===== src/rtl/gbc_pkg.sv =====
// Shared types for the Game Boy Color cartridge-bus arbiter: FSM states,
// Grant encoding and the width of the optional fairness counter.
package gbc_pkg;

  localparam int unsigned FairCntWidth = 8;

  typedef enum logic [2:0] {
    ARB_IDLE       = 3'd0,
    ARB_GRANT_CPU  = 3'd1,
    ARB_GRANT_HOST = 3'd2,
    ARB_WAIT_CPU   = 3'd3,
    ARB_WAIT_HOST  = 3'd4
  } arb_state_e;

  typedef enum logic [1:0] {
    GRANT_NONE = 2'd0,
    GRANT_CPU  = 2'd1,
    GRANT_HOST = 2'd2
  } grant_e;

  // Owner of the bus while the arbiter sits in a given state.
  function automatic grant_e grantOf(input arb_state_e s);
    case (s)
      ARB_GRANT_CPU, ARB_WAIT_CPU:   grantOf = GRANT_CPU;
      ARB_GRANT_HOST, ARB_WAIT_HOST: grantOf = GRANT_HOST;
      default:                       grantOf = GRANT_NONE;
    endcase
  endfunction

endpackage


===== src/rtl/gbc_cart_arbiter.sv =====
// Two-initiator (CPU, save engine host) arbiter onto the cartridge bus, one
// transaction outstanding. Define GBC_CART_ARB_FAIRNESS_EN for host anti-starvation.
module gbc_cart_arbiter
  import gbc_pkg::*;
#(
  parameter int unsigned AddrWidth = 16,
  parameter int unsigned FairLimit = 8
) (
  input  logic                 Clk,
  input  logic                 Reset,
  input  logic                 ClkEn,

  input  logic                 CpuAccess,
  input  logic                 CpuWrite,
  input  logic [AddrWidth-1:0] CpuAddress,
  input  logic [7:0]           CpuDToTarget,
  output logic [7:0]           CpuDToInitiator,
  output logic                 CpuReady,
  output logic                 CpuDataReady,

  input  logic                 HostAccess,
  input  logic                 HostWrite,
  input  logic [AddrWidth-1:0] HostAddress,
  input  logic [7:0]           HostDToTarget,
  output logic [7:0]           HostDToInitiator,
  output logic                 HostReady,
  output logic                 HostDataReady,

  output logic                 TgtAccess,
  output logic                 TgtWrite,
  output logic [AddrWidth-1:0] TgtAddress,
  output logic [7:0]           TgtDToTarget,
  input  logic [7:0]           TgtDToInitiator,
  input  logic                 TgtReady,
  input  logic                 TgtDataReady,

  output logic [1:0]           Grant
);

  localparam logic [FairCntWidth-1:0] FairLimitCnt = FairCntWidth'(FairLimit);

  arb_state_e state_q, state_d;
  grant_e     grant_q, grant_d;
  logic [7:0] cpuRdata_q, hostRdata_q;

  logic cpuGranted, hostGranted, cpuWaiting, hostWaiting;
  logic ownerAccess, accept, complete, hostFirst;

  always_comb begin
    cpuGranted  = (state_q == ARB_GRANT_CPU);
    hostGranted = (state_q == ARB_GRANT_HOST);
    cpuWaiting  = (state_q == ARB_WAIT_CPU);
    hostWaiting = (state_q == ARB_WAIT_HOST);
  end

  // The request phase is a straight pass-through of the owner's signals.
  always_comb begin
    ownerAccess  = 1'b0;
    TgtWrite     = 1'b0;
    TgtAddress   = '0;
    TgtDToTarget = '0;
    if (cpuGranted) begin
      ownerAccess  = CpuAccess;
      TgtWrite     = CpuWrite;
      TgtAddress   = CpuAddress;
      TgtDToTarget = CpuDToTarget;
    end else if (hostGranted) begin
      ownerAccess  = HostAccess;
      TgtWrite     = HostWrite;
      TgtAddress   = HostAddress;
      TgtDToTarget = HostDToTarget;
    end
    TgtAccess = ownerAccess;
  end

  always_comb begin
    accept        = ClkEn & TgtAccess & TgtReady;
    complete      = ClkEn & TgtDataReady & (cpuWaiting | hostWaiting);
    CpuReady      = ClkEn & cpuGranted & TgtReady;
    HostReady     = ClkEn & hostGranted & TgtReady;
    CpuDataReady  = complete & cpuWaiting;
    HostDataReady = complete & hostWaiting;
  end

  // Read data is forwarded in the completion cycle and held afterwards.
  always_comb begin
    CpuDToInitiator  = CpuDataReady  ? TgtDToInitiator : cpuRdata_q;
    HostDToInitiator = HostDataReady ? TgtDToInitiator : hostRdata_q;
  end

  always_comb begin
    state_d = state_q;
    if (ClkEn) begin
      case (state_q)
        ARB_IDLE: begin
          if (HostAccess && hostFirst)  state_d = ARB_GRANT_HOST;
          else if (CpuAccess)           state_d = ARB_GRANT_CPU;
          else if (HostAccess)          state_d = ARB_GRANT_HOST;
        end
        ARB_GRANT_CPU, ARB_GRANT_HOST: begin
          if (!ownerAccess)   state_d = ARB_IDLE;
          else if (accept)    state_d = cpuGranted ? ARB_WAIT_CPU : ARB_WAIT_HOST;
        end
        ARB_WAIT_CPU, ARB_WAIT_HOST: begin
          if (complete)       state_d = ARB_IDLE;
        end
        default:              state_d = ARB_IDLE;
      endcase
    end
    grant_d = grantOf(state_d);
  end

  always_ff @(posedge Clk or posedge Reset) begin
    if (Reset) begin
      state_q     <= ARB_IDLE;
      grant_q     <= GRANT_NONE;
      cpuRdata_q  <= '0;
      hostRdata_q <= '0;
    end else if (ClkEn) begin
      state_q <= state_d;
      grant_q <= grant_d;
      if (CpuDataReady)  cpuRdata_q  <= TgtDToInitiator;
      if (HostDataReady) hostRdata_q <= TgtDToInitiator;
    end
  end

  assign Grant = grant_q;

`ifdef GBC_CART_ARB_FAIRNESS_EN
  logic [FairCntWidth-1:0] fairCnt_q, fairCnt_d;

  // Counts CPU grants taken while the host is kept waiting; saturates.
  always_comb begin
    fairCnt_d = fairCnt_q;
    if (ClkEn) begin
      if (!HostAccess || (state_q == ARB_IDLE && state_d == ARB_GRANT_HOST))
        fairCnt_d = '0;
      else if (state_q == ARB_IDLE && state_d == ARB_GRANT_CPU && fairCnt_q != '1)
        fairCnt_d = fairCnt_q + 1'b1;
    end
  end

  always_ff @(posedge Clk or posedge Reset) begin
    if (Reset)      fairCnt_q <= '0;
    else if (ClkEn) fairCnt_q <= fairCnt_d;
  end

  assign hostFirst = (fairCnt_q >= FairLimitCnt);
`else
  logic unusedFairLimit;

  assign hostFirst       = 1'b0;
  assign unusedFairLimit = ^FairLimitCnt;
`endif

endmodule


===== config.mk =====
export PLATFORM = ihp-sg13g2
export DESIGN_NAME = gbc_cart_arbiter
export DESIGN_NICKNAME = d
export VERILOG_FILES = /design/src/rtl/gbc_pkg.sv /design/src/rtl/gbc_cart_arbiter.sv
export SDC_FILE = /design/constraint.sdc
export NUM_CORES = 1
export LEC_CHECK = 0
export ABC_AREA = 1
export BUFFER_PORTS_ARGS = -buffer_cell sg13g2_buf_2
export CORE_ASPECT_RATIO = 1.4
export CORE_MARGIN = 35
export CORE_UTILIZATION = 25
export DETAILED_ROUTE_END_ITERATION = 8
export GPL_TIMING_DRIVEN = 0
export MAX_ROUTING_LAYER = Metal4
export PLACE_DENSITY = 0.56
export SYNTH_ARGS = -nofsm -noshare
export SYNTH_HDL_FRONTEND = slang
export SYNTH_SLANG_ARGS = --single-unit

===== constraint.sdc =====
create_clock -name Clk -period 1.5 [get_ports Clk]
set_input_delay 0.3 -clock Clk [delete_from_list [all_inputs] [get_ports Clk]]
set_output_delay 0.3 -clock Clk [all_outputs]
set_load 0.1 [all_outputs]

==> results.sh <==
export IMPL_run_status="complete, no violations"
export IMPL_finalHoldViolCount=0
export IMPL_drv_fanout=0
export IMPL_io_pins=113
export IMPL_syn_inst=210
export IMPL_drive_above_1_share=0.486
export IMPL_cts_root_buffer="buf_4"
export IMPL_start_util=0.265
export IMPL_clockBufferDepth=2
export IMPL_dp_cells=334
export IMPL_drt_iter0_markers=47
export IMPL_maxSlewViolCount=0
export IMPL_crit_buf_inv=5
export IMPL_layout_common_cells="buf_2 (72), buf_8 (53), nand2_1 (41), inv_1 (39), buf_1 (37)"
export IMPL_die_area_um2=29500
export IMPL_final_nets=447
export IMPL_grt_first_pass_wirelength_mm=14.7
export IMPL_fin_ws_ns=0.0169
export IMPL_slowest_delay_ns=0.22
export IMPL_overflow=0
export IMPL_path_class="reg -> out"
export IMPL_worstPathMaxFanout=8
export IMPL_grt_max_degree=9
export IMPL_numClockSinks=21
export IMPL_grt_busiest_layer="Metal3"
export IMPL_post_dp_hpwl_mm=8.88
export IMPL_clkTransAtPathRegs_ns=0.04
export IMPL_ys_warn_count=1
export IMPL_wl_per_cell_um=28.8
export IMPL_period_share=0.989
export IMPL_clk_latency_ns=0.19
export IMPL_h_tree_depth=2
export IMPL_leakage_nw=335
export IMPL_hold_class="reg -> reg"
export IMPL_antenna_found_initial=0
export IMPL_cts_buffers=5
export IMPL_finalCriticalPeriod_ns=1.48
export IMPL_maxSlewHeadroom=0.906
export IMPL_startpoint_type="flop"
export IMPL_syn_to_final_growth_pct=106
export IMPL_route_detailed_drc=0
export IMPL_synth_seq_cells=21
export IMPL_crit_path_top_delay_cell="dfrbpq_2"
export IMPL_timing_fmax_mhz=674
export IMPL_layout_commonest_cell="buf_2"
export IMPL_critPathTopFamily="buffers and inverters"
export IMPL_crit_top_cell="buf_8"
export IMPL_crit_chain="buf_1, nor3_2, inv_4, buf_8, buf_16, o21ai_1, buf_8"
export IMPL_post_place_ws_ns=-0.164
export IMPL_portBuffers=112
export IMPL_worst_ir_drop_vdd_mv=8.48
export IMPL_post_route_cell_area_um2=5250
export IMPL_syn_area_um2=2550
export IMPL_endpoint_kind="output port"
export IMPL_synth_distinct_cells=19
export IMPL_die_y_um=190
export IMPL_rows=30
export IMPL_setup_viol=0
export IMPL_synth_area_per_cell_um2=12.2
export IMPL_grt_pass1_vias=1923
export IMPL_dr_pass1_iters=4
export IMPL_synthesis_nets=275
export IMPL_antenna_cells=0
export IMPL_die_w_um=155
export IMPL_vias=1888
export IMPL_tightest_slew_ns=0.236
export IMPL_final_antenna_net_count=0
export IMPL_tritoncts="built"
export IMPL_track_usage=0.0641
export IMPL_metal4_usage=0
export IMPL_tapCellCount=0
export IMPL_stdcell_count=383
export IMPL_use_metal2=0.0905
export IMPL_skew_ns=0.00175
export IMPL_routed_via_density=4.93
export IMPL_power_density_nw_per_um2=647
export IMPL_yosysSeqAreaShare=0.403
export IMPL_routed_wl_mm=11.0
export IMPL_place_area_um2=3750
export IMPL_gp_congestion=0.748
export IMPL_coreArea_um2=9630
export IMPL_drv_cap=0
export IMPL_crit_required_ns=1.20
export IMPL_metal3_usage=0.0943
export IMPL_rsz0062_at_grt="yes"
export IMPL_crit_arrival_ns=1.18
## worst register-to-register path, delay by kind of cell (launching register included)
family / cells / stage delay (ns)
buf+inv: 4 / 0.30
simple gates: 7 / 0.46
flops: 1 / 0.22
## cell families after synthesis
family / after synthesis / share of synthesized area
buf+inv: 50 / 0.141
flops: 21 / 0.403
compound gates: 61 / 0.217
simple gates: 78 / 0.239
## Yosys cell counts
| cell type | number | share of area |
|---|---|---|
| nor2_1 | 19 | 0.054 |
| inv_2 | 2 | 0.0057 |
| inv_1 | 39 | 0.083 |
| nand2_1 | 42 | 0.12 |
| nor3_1 | 4 | 0.014 |
| buf_4 | 2 | 0.011 |
| nor3_2 | 1 | 0.0064 |
| nand3_1 | 4 | 0.014 |
| o21ai_1 | 26 | 0.092 |
| nor2_2 | 1 | 0.0043 |
| buf_2 | 3 | 0.011 |
| nand2b_1 | 1 | 0.0036 |
| a21oi_1 | 35 | 0.12 |
| and2_1 | 2 | 0.0071 |
| nor2b_1 | 3 | 0.011 |
| dfrbpq_1 | 21 | 0.40 |
| buf_8 | 3 | 0.028 |
| and3_1 | 1 | 0.0050 |
| buf_1 | 1 | 0.0028 |
## layer usage
metal   wire length (um)  vias up
Metal3              5960       29
Metal2              4960      832
Metal4                97        0
Metal5                 0        -
Metal1                 -     1027
## through the flow
step / util / hold slack (ns) / power (mW) / TNS, ns
after detailed placement: 0.389 / 0.282 / 2.60 / -2.59
final: 0.545 / 0.297 / 3.40 / 0
after CTS: 0.476 / 0.303 / 3.19 / 0
after global placement: 0.380 / 0.287 / 2.58 / 0
after global routing: 0.545 / 0.321 / 3.52 / -0.666
after floorplan: - / 0.288 / 2.24 / -1.40
## power breakdown
part / internal, mW / switching, mW / total (mW)
Clock: 0.129 / 0.131 / 0.260
Combinational: 0.763 / 1.31 / 2.07
Sequential: 1.01 / 0.0540 / 1.06
## flip-flops by register name (all words and copies together), names as in the netlist
| name | cells |
|---|---|
| cpuRdata_q | 8 |
| hostRdata_q | 8 |
| state_q | 3 |
| Grant | 2 |
## layout make-up
cell class | instances | area (um2)
inverters | 41 | 243
repair buffers | 165 | 2330
flip-flops and latches | 21 | 1030
clock buffers | 5 | 72.6
plain buffers | 9 | 234
clock inverters | 3 | 16.3
multi-input cells | 139 | 1320
fillers | 543 | 4380
## final timing paths
kind                                 start               to  slack (ns)  cells after the start
worst min-delay path              Grant[0]         Grant[0]        0.30                      2
worst max register to register  state_q[2]         Grant[1]        0.41                     11
worst min register to register    Grant[0]         Grant[0]        0.30                      2
worst max-delay path            state_q[2]  TgtDToTarget[2]        0.02                      7
max in group asynchronous            Reset   hostRdata_q[3]        0.68                      4
min in group asynchronous            Reset   hostRdata_q[5]        0.52                      3
## repair_timing
action	CTS	global route
resized for setup	93	63
setup buffers	22	19
pin swaps	5	13
hold buffers	0	0
setup endpoints to repair	38	44
No activity file was read; power rests on OpenSTA's default activity.
